==> src/rtl/uart_pixel_framer.sv <==
// Byte-stream to pixel framer: hunts for SOF, packs R,G,B byte triples into pixel words.
// Optional trailing XOR checksum byte per frame when UART_PIXEL_FRAMER_CHECKSUM_EN is defined.
module uart_pixel_framer #(
  parameter int          PANEL_ROWS     = 64,
  parameter int          PANEL_COLS     = 64,
  parameter int          COLOR_DEPTH    = 4,
  parameter logic [7:0]  SOF_BYTE       = 8'hA5,
  parameter int          TIMEOUT_CYCLES = 50000
) (
  input  logic                       clk,
  input  logic                       rst_n,
  input  logic                       rx_valid,
  output logic                       rx_ready,
  input  logic [7:0]                 rx_data,
  output logic                       pix_valid,
  input  logic                       pix_ready,
  output logic                       pix_sof,
  output logic [3*COLOR_DEPTH-1:0]   pix_rgb,
  output logic                       frame_done,
  output logic                       frame_err,
  output logic [7:0]                 err_count
);

  localparam int CD    = COLOR_DEPTH;
  localparam int NPIX  = PANEL_ROWS * PANEL_COLS;
  localparam int CNT_W = (NPIX > 1) ? $clog2(NPIX) : 1;
  localparam int TMO_W = $clog2(TIMEOUT_CYCLES + 1);
  localparam logic [CNT_W-1:0] LAST_PIX = CNT_W'(NPIX - 1);
  localparam logic [TMO_W-1:0] TMO_LAST = TMO_W'(TIMEOUT_CYCLES - 1);

`ifdef UART_PIXEL_FRAMER_CHECKSUM_EN
  typedef enum logic [1:0] {ST_IDLE = 2'd0, ST_PAYLOAD = 2'd1, ST_CHECK = 2'd2} state_t;
  logic [7:0] xor_r;
`else
  typedef enum logic [1:0] {ST_IDLE = 2'd0, ST_PAYLOAD = 2'd1} state_t;
`endif

  state_t                state_r;
  state_t                state_nxt_s;
  logic [1:0]            byte_idx_r;
  logic [CNT_W-1:0]      pix_cnt_r;
  logic                  sof_pend_r;
  logic [CD-1:0]         r_field_r;
  logic [CD-1:0]         g_field_r;
  logic [TMO_W-1:0]      tmo_cnt_r;
  logic                  ready_en_r;
  logic                  pix_valid_r;
  logic                  pix_sof_r;
  logic [3*CD-1:0]       pix_rgb_r;
  logic                  frame_done_r;
  logic                  frame_err_r;
  logic [7:0]            err_count_r;

  logic                  rx_ready_s;
  logic                  accept_s;
  logic                  load_s;
  logic                  done_evt_s;
  logic                  err_evt_s;
  logic                  tmo_hit_s;
  logic [CD-1:0]         chan_s;

  // ready_en_r keeps rx_ready low while reset is asserted
  assign rx_ready_s = ready_en_r & (~pix_valid_r | pix_ready);
  assign accept_s   = rx_valid & rx_ready_s;
  assign chan_s     = rx_data[7 -: CD];

  assign rx_ready   = rx_ready_s;
  assign pix_valid  = pix_valid_r;
  assign pix_sof    = pix_sof_r;
  assign pix_rgb    = pix_rgb_r;
  assign frame_done = frame_done_r;
  assign frame_err  = frame_err_r;
  assign err_count  = err_count_r;

  // Next-state and frame event decode
  always_comb begin
    state_nxt_s = state_r;
    load_s      = 1'b0;
    done_evt_s  = 1'b0;
    err_evt_s   = 1'b0;
    tmo_hit_s   = (state_r != ST_IDLE) && rx_ready_s && !accept_s && (tmo_cnt_r == TMO_LAST);
    case (state_r)
      ST_IDLE: begin
        if (accept_s && (rx_data == SOF_BYTE)) begin
          state_nxt_s = ST_PAYLOAD;
        end else begin
          state_nxt_s = ST_IDLE;
        end
      end
      ST_PAYLOAD: begin
        if (accept_s) begin
          if (byte_idx_r == 2'd2) begin
            load_s = 1'b1;
            if (pix_cnt_r == LAST_PIX) begin
`ifdef UART_PIXEL_FRAMER_CHECKSUM_EN
              state_nxt_s = ST_CHECK;
`else
              state_nxt_s = ST_IDLE;
              done_evt_s  = 1'b1;
`endif
            end else begin
              state_nxt_s = ST_PAYLOAD;
            end
          end else begin
            state_nxt_s = ST_PAYLOAD;
          end
        end else if (tmo_hit_s) begin
          state_nxt_s = ST_IDLE;
          err_evt_s   = 1'b1;
        end else begin
          state_nxt_s = ST_PAYLOAD;
        end
      end
`ifdef UART_PIXEL_FRAMER_CHECKSUM_EN
      ST_CHECK: begin
        if (accept_s) begin
          state_nxt_s = ST_IDLE;
          if (rx_data == xor_r) begin
            done_evt_s = 1'b1;
          end else begin
            err_evt_s  = 1'b1;
          end
        end else if (tmo_hit_s) begin
          state_nxt_s = ST_IDLE;
          err_evt_s   = 1'b1;
        end else begin
          state_nxt_s = ST_CHECK;
        end
      end
`endif
      default: begin
        state_nxt_s = ST_IDLE;
      end
    endcase
  end

  // State register
  always_ff @(posedge clk or negedge rst_n) begin
    if (!rst_n) begin
      state_r    <= ST_IDLE;
      ready_en_r <= 1'b0;
    end else begin
      state_r    <= state_nxt_s;
      ready_en_r <= 1'b1;
    end
  end

  // Frame datapath: byte position, pixel count, colour fields, idle timeout
  always_ff @(posedge clk or negedge rst_n) begin
    if (!rst_n) begin
      byte_idx_r <= 2'd0;
      pix_cnt_r  <= '0;
      sof_pend_r <= 1'b0;
      r_field_r  <= '0;
      g_field_r  <= '0;
      tmo_cnt_r  <= '0;
`ifdef UART_PIXEL_FRAMER_CHECKSUM_EN
      xor_r      <= 8'h00;
`endif
    end else begin
      if ((state_r == ST_IDLE) || accept_s) begin
        tmo_cnt_r <= '0;
      end else if (rx_ready_s) begin
        tmo_cnt_r <= tmo_cnt_r + TMO_W'(1);
      end else begin
        tmo_cnt_r <= tmo_cnt_r;
      end
      if ((state_r == ST_IDLE) && accept_s && (rx_data == SOF_BYTE)) begin
        byte_idx_r <= 2'd0;
        pix_cnt_r  <= '0;
        sof_pend_r <= 1'b1;
`ifdef UART_PIXEL_FRAMER_CHECKSUM_EN
        xor_r      <= 8'h00;
`endif
      end else if ((state_r == ST_PAYLOAD) && accept_s) begin
`ifdef UART_PIXEL_FRAMER_CHECKSUM_EN
        xor_r <= xor_r ^ rx_data;
`endif
        case (byte_idx_r)
          2'd0: begin
            r_field_r  <= chan_s;
            byte_idx_r <= 2'd1;
          end
          2'd1: begin
            g_field_r  <= chan_s;
            byte_idx_r <= 2'd2;
          end
          2'd2: begin
            byte_idx_r <= 2'd0;
            sof_pend_r <= 1'b0;
            pix_cnt_r  <= (pix_cnt_r == LAST_PIX) ? '0 : pix_cnt_r + CNT_W'(1);
          end
          default: begin
            byte_idx_r <= 2'd0;
          end
        endcase
      end else begin
        byte_idx_r <= byte_idx_r;
      end
    end
  end

  // Output pixel register and status pulses; a new load takes priority over an accept
  always_ff @(posedge clk or negedge rst_n) begin
    if (!rst_n) begin
      pix_valid_r  <= 1'b0;
      pix_sof_r    <= 1'b0;
      pix_rgb_r    <= '0;
      frame_done_r <= 1'b0;
      frame_err_r  <= 1'b0;
      err_count_r  <= 8'h00;
    end else begin
      if (load_s) begin
        pix_valid_r <= 1'b1;
        pix_sof_r   <= sof_pend_r;
        pix_rgb_r   <= {chan_s, g_field_r, r_field_r};
      end else if (pix_valid_r && pix_ready) begin
        pix_valid_r <= 1'b0;
        pix_sof_r   <= 1'b0;
      end else begin
        pix_valid_r <= pix_valid_r;
      end
      frame_done_r <= done_evt_s;
      frame_err_r  <= err_evt_s;
      if (err_evt_s && (err_count_r != 8'hFF)) begin
        err_count_r <= err_count_r + 8'd1;
      end else begin
        err_count_r <= err_count_r;
      end
    end
  end

endmodule

==> config.mk <==
export PLATFORM = asap7
export DESIGN_NAME = uart_pixel_framer
export DESIGN_NICKNAME = d
export VERILOG_FILES = /design/src/rtl/uart_pixel_framer.sv
export SDC_FILE = /design/constraint.sdc
export NUM_CORES = 1
export LEC_CHECK = 0
export BUFFER_PORTS_ARGS = -buffer_cell BUFx3_ASAP7_75t_R
export CAP_MARGIN = 10
export CORE_ASPECT_RATIO = 0.5
export CORE_MARGIN = 1
export CORE_UTILIZATION = 64
export CORNER = BC
export DETAILED_ROUTE_END_ITERATION = 8
export PLACE_DENSITY = 0.87
export SLEW_MARGIN = 20
export SYNTH_ARGS = -nofsm -noshare
export SYNTH_HDL_FRONTEND = slang
export SYNTH_SLANG_ARGS = --single-unit
==> constraint.sdc <==
# times in ps, capacitances in fF
create_clock -name clk -period 390 [get_ports clk]
set_input_delay 58.5 -clock clk [delete_from_list [all_inputs] [get_ports clk]]
set_output_delay 58.5 -clock clk [all_outputs]
set_load 5 [all_outputs]
== Word-level counts from Yosys, hierarchy flattened ==
Index checks and enable logic that the tools add are counted.

* Flip-flop bits (word level): 66

* Add/sub/neg operators: 3
* Eq/ne operators: 7
* Multiplexer cells: 31
* Bitwise operators: 5
* Reductions and logical operators: 21

{| class="wikitable"
|+ Operators with widths
! cell !! number
|-
| 2-to-1 mux 12 bit || 4
|-
| 2-to-1 mux 16 bit || 2
|-
| 2-to-1 mux 1 bit || 19
|-
| adder 16 x 1 -> 16 bit, second input constant || 1
|-
| equality test 16 bit, second input constant || 1
|-
| adder 12 x 1 -> 12 bit, second input constant || 1
|-
| equality test 12 bit, second input constant || 1
|-
| nonzero test 2 bit || 5
|-
| logical AND 1 bit || 9
|-
| adder 8 x 1 -> 8 bit, second input constant || 1
|-
| equality test 8 bit, second input constant || 1
|-
| 2-to-1 mux 2 bit || 4
|-
| inequality test 8 bit, second input constant || 1
|-
| case mux 2 bit (2 select lines) || 2
|-
| AND reduction 3 bit || 2
|-
| equality test 2 x 1 -> 1 bit, second input constant || 2
|-
| zero test 2 bit || 2
|-
| bitwise AND 1 bit || 2
|-
| equality test 2 bit, second input constant || 1
|-
| NOT 1 bit || 2
|-
| AND reduction 2 bit || 1
|-
| zero test 1 bit || 1
|-
| logical OR 1 bit || 1
|-
| OR 1 bit || 1
|}

== Depth between registers and ports, before layout ==
Gate-level depths: netlist of run 1.

* Word-level depth: 11
* Mapped depth: 8
* Depth with buffers taken out: 5

== Least setup slack after synthesis of run 1 ==
Ideal clock, no wire load.

* Path type: flip-flop to flip-flop
* Start point: register tmo_cnt_r[1]
* End point: register tmo_cnt_r[11]
* Arrival time: 221.0 ps
* Slack: 154.5 ps
* Cell stages (with the launch flop): 7
* Path buffers: 1
* Cell sequence: DFFASRHQNx1 > OR4x2 > OR5x1 > BUFx6f > OR5x1 > XOR2x2 > AND2x4

* Cells in the longest elaborated chain, start to end: 3

{| class="wikitable"
|+ Ends and longest elaborated chain
! what !! line !! source
|-
| from (decl) || 45 || <nowiki>logic [TMO_W-1:0] tmo_cnt_r;</nowiki>
|-
| from (signal assigned) || 164 || <nowiki>tmo_cnt_r <= tmo_cnt_r + TMO_W'(1);</nowiki>
|-
| from (signal assigned) || 166 || <nowiki>tmo_cnt_r <= tmo_cnt_r;</nowiki>
|-
| adder 16 x 1 -> 16 bit || 164 ||
|-
| 2-to-1 mux 16 bit || 163 || <nowiki>end else if (rx_ready_s) begin</nowiki>
|-
| 2-to-1 mux 16 bit || 161 || <nowiki>if ((state_r == ST_IDLE) || accept_s) begin</nowiki>
|}

Every way passes these cells. The select of a mux whose other input is x is not followed.
A chain may end at the register's enable or synchronous reset.

== Final worst setup path of run 1 ==
* Start point: register tmo_cnt_r[0]
* End point: register tmo_cnt_r[11]

The elaborated chain is that of the path after synthesis.

==> reports/qor.yml, run 1 <==
status:
  outcome: "finished clean"
grt:
  grtUsageTotal_pct: 9.28
  grt_start_max_net_pins: 66
  grt_pass1_vias: 3115
  overflow: 0
  grt_pass1_wl_um: 1420
route:
  dr_wl_m4_um: 91
  detailroute.wirelength.m3_um: 438
  antenna_nets_post_route: 0
  route.vias.total: 3293
  drt-vias-per-instance: 6.95
  top_signal_layer_used: "M5"
  firstDrtPassIters: 4
  m2Wirelength_um: 281
  drcViolationCount: 0
  routed_wl_um: 838
  drt_iter0_markers: 105
  wl_per_cell_um: 1.77
sta:
  max_clock_freq_mhz: 3890
  finalHoldWorstSlack_ps: 26.7
  grt_setup_unrepaired: "false"
  slew_headroom_pct: 52.8
  final_skew_ps: 3.00
  final-hold-violation-count: 0
  fin_crit_sh_pct: 65.9
  maxSlewViolCount: 0
  timing.final.crit_period_ps: 257
  timing_worst_slew_pin_value_ps: 151
  tns_ps: 0
  setup_viol: 0
worst_setup_path:
  critical_path_required_ps: 423
  criticalPathCategory: "reg -> reg"
  timing.critical_path.to_type: "flop"
  crit_path_max_fanout: 9
  wp_data_arrival_ps: 290
  start_kind: "flop"
hold_path:
  hold_class: "in -> reg"
floorplanning:
  io-pin-count: 37
  die-width_um: 14.3
  rows: 22
  fp.dieH_um: 8.14
  core_area_um2: 72.8
  dieArea_um2: 116
  initial_core_util_pct: 66.4
yosys:
  synth.yosys.warnings: 1
  post_synth.cell_area_avg_um2: 0.148
  syn-cell-area_um2: 48.3
  synth_cell_types: 32
  ffs_latches_synth: 65
  ys_seq_area_share_pct: 51.0
  synthesis.instances: 326
clock_tree:
  postCtsSetupBuffers: 0
  clk_transition_reported_paths_ps: 15
  numCtsBuffers: 9
  tritoncts_clock_tree: "done"
  clock_tree.root_cell: "BUFx4_ASAP7_75t_R"
  cts_hold_buffers: 0
  cts.htree.levels: 3
  cts_repair_resize_count: 0
  cts_max_path_buffers: 2
  clock_sinks: 65
  worstSkewPairLatency_ps: 46
run:
  maxCapViolations: 0
power_and_ir_drop:
  p_int_uw: 529
  power.share.combinational_pct: 30.2
  p_total_uw: 789
  switching_power_uw: 260
  max-vdd-ir-drop_v: 0.00661
  static_power_due_to_leakage_nw: 28.7
  power.density_mw_per_mm2: 13900
  switching_share_pct: 32.9
  clock_power_share_pct: 28.1
  p_seq_share_pct: 41.8
finish:
  final_util_pct: 77.8
  fraction_of_final_layout_cells_sized_beyond_drive_strength_1_pct: 27.7
  antenna_cells_inserted: 0
  design_area_um2: 56.6
  flow.area_growth_from_synthesis_pct: 17.2
  finalNetCount: 437
placed_design:
  gp_congestion: 0.545
  hpwl_um: 605
  dpl-instance-area_um2: 54.5
  place.port_buffers: 36
-- cell families (layout without fill, tap and decap cells) --
logic type / after synthesis / in the layout / synth area share [%]
compound gates: 71 / 71 / 15.7
flops: 65 / 65 / 51.0
other cells: 1 / 66 / 0.0905
buf+inv: 63 / 102 / 6.79
xor+xnor: 12 / 12 / 3.98
simple gates: 114 / 114 / 22.5
-- Yosys cell counts (all sizes together) --
| cell | count | area, µm² |
|---|---|---|
| AOI211 | 1 | 0.175 |
| NOR3 | 1 | 0.160 |
| OR3 | 17 | 1.53 |
| DFFASRHQN | 65 | 24.6 |
| NAND3 | 1 | 0.160 |
| NAND2 | 21 | 1.84 |
| XOR2 | 6 | 0.962 |
| AO32 | 1 | 0.117 |
| AND4 | 9 | 0.919 |
| NOR2 | 11 | 0.962 |
| OR2 | 7 | 0.612 |
| XNOR2 | 6 | 0.962 |
| OAI21 | 13 | 1.52 |
| AOI21 | 4 | 0.467 |
| OAI22 | 2 | 0.292 |
| AO21 | 19 | 1.66 |
| AO31 | 1 | 0.233 |
| INV | 50 | 2.19 |
| TIEHI | 1 | 0.0437 |
| AO221 | 1 | 0.146 |
| AND5 | 1 | 0.117 |
| OR4 | 13 | 1.34 |
| OA211 | 1 | 0.117 |
| AND2 | 16 | 1.52 |
| BUF | 13 | 1.09 |
| OR5 | 7 | 0.816 |
| AND3 | 10 | 0.875 |
| OA21 | 28 | 2.86 |
-- per-stage QoR --
step	cells	worst slack, ps
2_1_floorplan	391	154
3_3_place_gp	458	128
3_5_place_dp	458	124
4_1_cts	474	135
5_1_grt	474	127
6_report	474	133
-- state kept, by name (all words and copies together), names as in the netlist --
| signal | cells |
|---|---|
| pix_sof | 1 |
| byte_idx_r | 2 |
| ready_en_r | 1 |
| r_field_r | 4 |
| err_count | 8 |
| sof_pend_r | 1 |
| pix_cnt_r | 12 |
| pix_rgb | 12 |
| state_r | 1 |
| g_field_r | 4 |
| pix_valid | 1 |
| frame_done | 1 |
| tmo_cnt_r | 16 |
| frame_err | 1 |
-- power by group through the flow --
stage	Combinational [mW]	Sequential [mW]	Clock [mW]
floorplan	0.180	0.328	0
global placement	0.233	0.333	0
detailed placement	0.237	0.335	0
CTS	0.238	0.329	0.223
global route	0.247	0.332	0.230
finish	0.238	0.329	0.221
-- worst max-delay path, stage by stage (launching register included) --
cell	delay [ps]
DFFASRHQNx1_ASAP7_75t_R	60
OR4x2_ASAP7_75t_R	46
OR5x1_ASAP7_75t_R	54
OR5x1_ASAP7_75t_R	42
XOR2x2_ASAP7_75t_R	27
AND2x4_ASAP7_75t_R	13
-- cell type report --
cell class | instances | area, µm²
sequential | 65 | 24.6
multi-input combinational | 197 | 20.4
fill | 357 | 16.2
timing repair buffer | 36 | 3.15
tie | 66 | 2.89
inverter | 50 | 2.19
clock buffer | 16 | 2.11
tap | 44 | 1.28
-- cell usage in the layout (no fill, tap or decap), drive strengths merged --
master	count
NAND2	21
OAI21	13
NAND3	1
NOR2	11
OR3	17
OR2	7
OAI22	2
BUF	52
OR4	13
NOR3	1
AO32	1
AND4	9
XOR2	6
DFFASRHQN	65
AO221	1
XNOR2	6
AO21	19
AOI21	4
AND5	1
AND3	10
AOI211	1
OA211	1
AND2	16
OA21	28
OR5	7
TIEHI	66
AO31	1
INV	50
-- layer usage --
metal | vias to the layer above | global-route usage (%)
M1 | 1226 | -
M2 | 1793 | 20.3
M3 | 239 | 18.9
M4 | 35 | 3.40
M5 | 0 | 2.97
M6 | 0 | 0
M7 | - | 0
-- final timing paths --
kind / from / to / slack (ps) / cells past startpoint
worst max register to register: tmo_cnt_r[0] / tmo_cnt_r[11] / 133 / 5
worst min-delay path: rx_data[7] / r_field_r[3] / 27 / 2
max in group asynchronous: rst_n / tmo_cnt_r[6] / 320 / 1
worst max-delay path: tmo_cnt_r[0] / tmo_cnt_r[11] / 133 / 5
worst min register to register: err_count[6] / err_count[7] / 41 / 1
min in group asynchronous: rst_n / pix_cnt_r[5] / 36 / 1
Power figures use the tool's default switching activity.
==> run 2: changes to the inputs <==
- ABC_AREA: default -> 1
- CORE_UTILIZATION: 64 -> 60
- PLACE_DENSITY: 0.87 -> 0.82
- clock period: 390 -> 260 ps (I/O delays scaled with it)
==> run 2 against run 1 <==
Effect of this change:
- clock skew about the same
- hold slack got worse by 19 ps
- non-clock buffer count increased by 1
- sequential share of layout area decreased by 6.0 points
- maximum frequency increased by 16%
- critical path depth increased by 1
- register-to-register slack got worse by 95 ps
- utilization decreased by 7.1 points
- worst setup slack got worse by 95 ps
- critical endpoint is now pix_cnt_r[9]
==> reports/qor.yml, run 2 <==
worst_setup_path:
  start_kind: "flop"  # unchanged
  criticalPathCategory: "reg -> reg"  # unchanged
  slowest_stage_cell_on_the_critical_path: "DFFASRHQNx1_ASAP7_75t_R"  # unchanged
  wp_data_arrival_ps: 254  # was 290 ps
  critPathLaunch: "pix_valid"  # was tmo_cnt_r[0]
  cpLargestDelayFamily: "simple AND/OR/NAND/NOR gates"  # unchanged
  critPathBufInv: 1  # was 0
  timing.critical_path.to_type: "flop"  # unchanged
  worst_r2r_startpoint: "pix_valid"  # was tmo_cnt_r[0]
  critical_path_required_ps: 292  # was 423 ps
  cpPeakStageDelay_ps: 49  # was 60 ps
  crit_path_max_fanout: 23  # was 9
  crit_top_cell: "OAI21x1_ASAP7_75t_R"  # was OR5x1_ASAP7_75t_R
  crit_path_cell_trace: "OAI21x1, NOR2x2, AND3x4, INVx3, OAI21x1, AOI21x1"  # was OR4x2, OR5x1, OR5x1, XOR2x2, AND2x4
hold_path:
  hold_start: "rx_data[5]"  # was rx_data[7]
  hold_class: "in -> reg"  # unchanged
run:
  maxCapViolations: 0  # unchanged
sta:
  grt_setup_unrepaired: "false"  # unchanged
  final_skew_ps: 2.95  # was 3.00 ps
  timing.final.ws_setup_ps: 38.0  # was 133 ps
  timing_worst_slew_pin_value_ps: 159  # was 151 ps
  setup_viol: 0  # unchanged
  fin_crit_sh_pct: 85.4  # was 65.9%
  maxSlewViolCount: 0  # unchanged
  timing.final.crit_period_ps: 222  # was 257 ps
  final-hold-violation-count: 0  # unchanged
  tns_ps: 0  # unchanged
  max_clock_freq_mhz: 4500  # was 3890 MHz
  slew_headroom_pct: 50.4  # was 52.8%
placed_design:
  hpwl_um: 665  # was 605 µm
  post-place-ws_ps: 40.4  # was 124 ps
  place.port_buffers: 36  # unchanged
  gp_congestion: 0.550  # was 0.545
  dpl-instance-area_um2: 63.7  # was 54.5 µm²
  dp.cells: 548  # was 458
clock_tree:
  cts_repair_resize_count: 0  # unchanged
  clock_sinks: 65  # unchanged
  clk_transition_reported_paths_ps: 17  # was 15 ps
  numCtsBuffers: 9  # unchanged
  cts_hold_buffers: 0  # unchanged
  worstSkewPairLatency_ps: 46  # about the same
  tritoncts_clock_tree: "done"  # unchanged
  postCtsSetupBuffers: 0  # unchanged
  cts_max_path_buffers: 2  # unchanged
  cts.htree.levels: 3  # unchanged
  clock_tree.root_cell: "BUFx4_ASAP7_75t_R"  # unchanged
yosys:
  synth.most_common_cell: "DFFASRHQNx1_ASAP7_75t_R"  # unchanged
  synth.top_cells.by_count: "DFFASRHQNx1_ASAP7_75t_R, INVx1_ASAP7_75t_R, NOR2x1_ASAP7_75t_R"  # was DFFASRHQNx1_ASAP7_75t_R, INVx1_ASAP7_75t_R, OA21x2_ASAP7_75t_R
  syn-cell-area_um2: 57.3  # was 48.3 µm²
  ys_dominant_reg_cell: "DFFASRHQNx1_ASAP7_75t_R"  # unchanged
  post_synth.cell_area_avg_um2: 0.141  # was 0.148 µm²
  ffs_latches_synth: 65  # unchanged
  synth_cell_types: 34  # was 32
  synthDominantCellAreaShare_pct: 43.0  # was 51.0%
  netlist_top_cells_area: "DFFASRHQNx1_ASAP7_75t_R, NOR2x1_ASAP7_75t_R, NAND2x1_ASAP7_75t_R"  # was DFFASRHQNx1_ASAP7_75t_R, OA21x2_ASAP7_75t_R, INVx1_ASAP7_75t_R
  synth_area_leader_cell: "DFFASRHQNx1_ASAP7_75t_R"  # unchanged
  synthesis.instances: 406  # was 326
  ys_seq_area_share_pct: 43.0  # was 51.0%
  postSynth.asyncResetShare_pct: 100  # unchanged
  synth.yosys.warnings: 1  # unchanged
route:
  routed_wl_um: 885  # was 838 µm
  drt-vias-per-instance: 6.26  # was 6.95
  antenna_nets_post_route: 0  # unchanged
  firstDrtPassIters: 4  # unchanged
  wl_per_cell_um: 1.57  # was 1.77 µm
  drcViolationCount: 0  # unchanged
  drt_iter0_markers: 71  # was 105
  route.vias.total: 3532  # was 3293
finish:
  finalNetCount: 521  # was 437
  largest_register_ffs: 16  # unchanged
  largest_register: "tmo_cnt_r"  # unchanged
  flow.area_growth_from_synthesis_pct: 14.6  # was 17.2%
  design_area_um2: 65.7  # was 56.6 µm²
  antenna_cells_inserted: 0  # unchanged
  layout.cells.non_filler: 564  # was 474
  final_util_pct: 70.7  # was 77.8%
  fraction_of_final_layout_cells_sized_beyond_drive_strength_1_pct: 21.0  # was 27.7%
  commonest_non_fill_non_tap_cell_in_the_layout: "TIEHIx1_ASAP7_75t_R"  # unchanged
  layout.cells.most_common_list: "TIEHIx1_ASAP7_75t_R, DFFASRHQNx1_ASAP7_75t_R, INVx1_ASAP7_75t_R"  # unchanged
floorplanning:
  fp.dieH_um: 8.91  # was 8.14 µm
  initial_core_util_pct: 61.7  # was 66.4%
  dieArea_um2: 141  # was 116 µm²
  rows: 25  # was 22
  io-pin-count: 37  # unchanged
  core_area_um2: 92.9  # was 72.8 µm²
  die-width_um: 15.8  # was 14.3 µm
power_and_ir_drop:
  static_power_due_to_leakage_nw: 36.0  # was 28.7 nW
  power.density_mw_per_mm2: 10800  # was 13900 mW/mm²
  max-vdd-ir-drop_v: 0.00283  # was 0.00661 V
grt:
  grt_pass1_wl_um: 1510  # was 1420 µm
  grt_pass1_vias: 3306  # was 3115
  overflow: 0  # unchanged
  grtUsageTotal_pct: 8.47  # was 9.28%
  grt_start_max_net_pins: 66  # unchanged
status:
  outcome: "finished clean"  # unchanged
## run 2: cell count changes in the layout (fill, tap and decap cells not counted), sizes merged, moves of 6 or more
| cell | before | now |
|---|---|---|
| OA21 | 28 | 7 |
| INV | 50 | 73 |
| OAI21 | 13 | 31 |
| OR4 | 13 | 1 |
| AND4 | 9 | 3 |
| OR5 | 7 | 0 |
| AOI21 | 4 | 11 |
| OR2 | 7 | 0 |
| NOR2 | 11 | 66 |
| OR3 | 17 | 2 |
| NAND3 | 1 | 22 |
| XOR2 | 6 | 13 |
| NAND2 | 21 | 50 |
## run 2: routing by layer
metal / routed length, µm / vias to the layer above / global-route usage (%)
M1: - / 1406 / -
M2: 351 / 1920 / 19.9
M3: 415 / 176 / 15.5
M4: 90 / 30 / 3.43
M5: 27 / 0 / 2.82
M6: 0 / 0 / 0
M7: 0 / - / 0
## run 2: cells by family after synthesis
group / synth area share [%]
xor gates and xnor gates: 3.94
AOI/OAI and AO/OA: 14.3
other: 0.0763
DFF: 43.0
and+or+nand+nor: 31.1
buffers and inverters: 7.60
## run 2: where the power goes
| group | switching (mW) | total [mW] | leakage, nW | internal [mW] |
|---|---|---|---|---|
| sequential | 0.0169 | 0.298 | 7.21 | 0.281 |
| combinational | 0.0565 | 0.0934 | 27.2 | 0.0368 |
| clock | 0.141 | 0.316 | 1.61 | 0.174 |
## run 2: worst paths after layout
path                                 end  slack [ps]  cells after the start
setup / recovery            pix_cnt_r[9]          38                      6
hold / removal                pix_rgb[9]           8                      2
setup reg to reg            pix_cnt_r[9]          38                      6
hold reg to reg             err_count[7]          37                      1
max in group asynchronous     pix_rgb[0]         210                      1
min in group asynchronous  tmo_cnt_r[15]          14                      1
## run 2: worst register-to-register path: stages, from the launching register on
cell and delay (ps):
DFFASRHQNx1_ASAP7_75t_R 49, OAI21x1_ASAP7_75t_R 32, NOR2x2_ASAP7_75t_R 25, AND3x4_ASAP7_75t_R 39, INVx3_ASAP7_75t_R 37, OAI21x1_ASAP7_75t_R 15
AOI21x1_ASAP7_75t_R 12
## run 2: area by class of cell
| class | instances | area (µm²) |
|---|---|---|
| clock buffer | 13 | 1.74 |
| clock inverter | 3 | 0.233 |
| fill | 486 | 27.3 |
| inverter | 70 | 3.22 |
| multi-input combinational | 260 | 28.3 |
| sequential | 65 | 24.6 |
| tap | 50 | 1.46 |
| tie | 66 | 2.89 |
| timing repair buffer | 37 | 3.24 |
## run 2: stage by stage
stage	power [mW]	hold WS, ps
2_1_floorplan	0.376	22.1
3_3_place_gp	0.397	37.3
3_5_place_dp	0.398	37.4
4_1_cts	0.711	6.36
5_1_grt	0.728	4.26
6_report	0.707	7.55
==> run 3: changes to the inputs <==
- ABC_AREA: 1 -> 0
- CORE_UTILIZATION: 60 -> 58
- PLACE_DENSITY: 0.82 -> 0.8
==> run 3 against run 2 <==
Effect of this change:
- non-clock buffer count grew 4
- maximum frequency shrank 9.4%
- final cell count shrank 15%
- combinational power grew to 3.9 times the previous value
- largest cell class is now registers
- highest routed layer unchanged
==> reports/qor.yml, run 3 (synthesized netlist as in run 1, its figures left out) <==
floorplanning:
  fp.dieH_um: 8.45  # was 8.91 µm
  core_area_um2: 79.8  # was 92.9 µm²
  initial_core_util_pct: 60.5  # was 61.7%
  io-pin-count: 37  # unchanged
  die-width_um: 14.9  # was 15.8 µm
  rows: 23  # was 25
  dieArea_um2: 126  # was 141 µm²
hold_path:
  holdPathStages: 2  # unchanged
  hold_start: "rx_data[6]"  # was rx_data[5]
  hold-path-endpoint: "r_field_r[2]"  # was pix_rgb[9]
  hold_class: "in -> reg"  # unchanged
route:
  wl_per_cell_um: 1.71  # was 1.57 µm
  dr_wl_m4_um: 73  # was 90 µm
  route.vias.total: 3251  # was 3532
  detailroute.wirelength.m3_um: 407  # was 415 µm
  routed_wl_um: 824  # was 885 µm
  firstDrtPassIters: 3  # was 4
  drt_iter0_markers: 101  # was 71
  antenna_nets_post_route: 0  # unchanged
  drcViolationCount: 0  # unchanged
  m2Wirelength_um: 308  # was 351 µm
  drt-vias-per-instance: 6.76  # was 6.26
worst_setup_path:
  critical_path_required_ps: 294  # was 292 ps
  slowest_stage_cell_on_the_critical_path: "OR5x1_ASAP7_75t_R"  # was DFFASRHQNx1_ASAP7_75t_R
  cpPeakStageDelay_ps: 54  # was 49 ps
  crit_top_cell: "OR5x1_ASAP7_75t_R"  # was OAI21x1_ASAP7_75t_R
  r2r_setup_slack_ps: 15  # was 38 ps
  timing.reg2reg.worst_path_depth: 5  # was 6
  wp_data_arrival_ps: 279  # was 254 ps
  critPathLaunch: "tmo_cnt_r[2]"  # was pix_valid
  criticalPathCategory: "reg -> reg"  # unchanged
  crit_path_cell_trace: "OR4x2, OR5x1, OR5x1, XOR2x2, AND2x4"  # was OAI21x1, NOR2x2, AND3x4, INVx3, OAI21x1, AOI21x1
  r2r_end: "tmo_cnt_r[13]"  # was pix_cnt_r[9]
  worst_r2r_startpoint: "tmo_cnt_r[2]"  # was pix_valid
  crit_path_max_fanout: 9  # was 23
  start_kind: "flop"  # unchanged
  timing.critical_path.to_type: "flop"  # unchanged
power_and_ir_drop:
  switching_power_uw: 388  # was 215 µW
  power.share.combinational_pct: 31.4  # was 13.2%
  p_seq_share_pct: 42.7  # was 42.1%
  clock_power_share_pct: 25.9  # was 44.7%
  switching_share_pct: 33.8  # was 30.4%
  max-vdd-ir-drop_v: 0.00967  # was 0.00283 V
  power.density_mw_per_mm2: 20200  # was 10800 mW/mm²
  static_power_due_to_leakage_nw: 29.0  # was 36.0 nW
  p_int_uw: 760  # was 492 µW
finish:
  final.fill_count: 422  # was 486
  commonest_non_fill_non_tap_cell_in_the_layout: "TIEHIx1_ASAP7_75t_R"  # unchanged
  largest_register: "tmo_cnt_r"  # unchanged
  finalNetCount: 442  # was 521
  flow.area_growth_from_synthesis_pct: 17.8  # was 14.6%
  largest_register_ffs: 16  # unchanged
  layout.cells.most_common_list: "TIEHIx1_ASAP7_75t_R, DFFASRHQNx1_ASAP7_75t_R, INVx1_ASAP7_75t_R"  # unchanged
  antenna_cells_inserted: 0  # unchanged
  fraction_of_final_layout_cells_sized_beyond_drive_strength_1_pct: 28.5  # was 21.0%
clock_tree:
  postCtsSetupBuffers: 0  # unchanged
  numCtsBuffers: 9  # unchanged
  tritoncts_clock_tree: "done"  # unchanged
  cts.htree.levels: 3  # unchanged
  worstSkewPairLatency_ps: 47  # was 46 ps
  clock_sinks: 65  # unchanged
  cts_max_path_buffers: 2  # unchanged
  cts_repair_resize_count: 0  # unchanged
  clock_tree.root_cell: "BUFx4_ASAP7_75t_R"  # unchanged
  cts_hold_buffers: 0  # unchanged
  clk_transition_reported_paths_ps: 15  # was 17 ps
sta:
  setup_viol: 0  # unchanged
  max_clock_freq_mhz: 4080  # was 4500 MHz
  timing.final.ws_setup_ps: 15.0  # was 38.0 ps
  fin_crit_sh_pct: 94.2  # was 85.4%
  grt_setup_unrepaired: "false"  # unchanged
  final-hold-violation-count: 0  # unchanged
  maxSlewViolCount: 0  # unchanged
  timing.final.crit_period_ps: 245  # was 222 ps
  final_skew_ps: 3.26  # was 2.95 ps
  timing_worst_slew_pin_value_ps: 144  # was 159 ps
  slew_headroom_pct: 55.1  # was 50.4%
  tns_ps: 0  # unchanged
run:
  maxCapViolations: 0  # unchanged
grt:
  grtUsageTotal_pct: 8.47  # about the same
  grt_pass1_vias: 2978  # was 3306
  grt_start_max_net_pins: 66  # unchanged
  grt_pass1_wl_um: 1360  # was 1510 µm
  overflow: 0  # unchanged
placed_design:
  place.port_buffers: 36  # unchanged
  hpwl_um: 584  # was 665 µm
  gp_congestion: 0.531  # was 0.550
  post-place-ws_ps: 18.1  # was 40.4 ps
status:
  outcome: "finished clean"  # unchanged
==> run 3: worst max-delay path by stage <==
stage	slack, ps	depth (start not counted)	endpoint
2_1_floorplan	24	6	tmo_cnt_r[11]
3_3_place_gp	22	5	tmo_cnt_r[11]
3_5_place_dp	18	5	tmo_cnt_r[13]
4_1_cts	16	5	tmo_cnt_r[13]
5_1_grt	11	5	tmo_cnt_r[13]
6_report	15	5	tmo_cnt_r[13]
==> run 3: area by class of cell <==
class | count | area (µm²) | share of cell area, %
Sequential cell | 65 | 24.6 | 43.3
Timing Repair Buffer | 41 | 3.65 | 6.41
Multi-Input combinational cell | 197 | 20.4 | 35.8
Clock buffer | 15 | 1.78 | 3.13
Clock inverter | 1 | 0.0729 | 0.128
Tap cell | 46 | 1.34 | 2.36
Inverter | 50 | 2.19 | 3.84
Tie cell | 66 | 2.89 | 5.07
==> run 3: worst max-delay path: cells and delay by family, from the launching register on <==
family	cells	cell delay, ps
DFF	1	52
and+or+nand+nor	4	152
xor gates and xnor gates	1	28
==> run 3: power by group through the flow <==
stage	logic (mW)	registers (mW)	clock network [mW]
finish	0.361	0.490	0.298
global route	0.376	0.496	0.310
CTS	0.362	0.490	0.299
detailed placement	0.360	0.498	0
global placement	0.356	0.497	0
floorplan	0.271	0.492	0
==> run 3: per-stage QoR <==
step / std cells / utilization [%] / hold slack (ps) / cell area [µm²] / total power, mW
4_1_cts: 481 / 71.3 / 5.65 / 56.9 / 1.15
3_5_place_dp: 465 / 69.0 / 40.9 / 55.1 / 0.858
5_1_grt: 481 / 71.3 / 4.15 / 56.9 / 1.18
3_3_place_gp: 465 / 69.0 / 40.3 / 55.1 / 0.853
2_1_floorplan: 391 / - / 22.1 / 51.2 / 0.763
6_report: 481 / 71.3 / 6.90 / 56.9 / 1.15
==> run 3: routing by layer <==
layer	share of wire, %	global-route usage [%]	vias up
M4	8.9	3.38	38
M3	49	16.9	170
M7	0	0	-
M2	37	18.5	1807
M1	-	-	1236
M5	4.1	2.84	0
M6	0	0	0
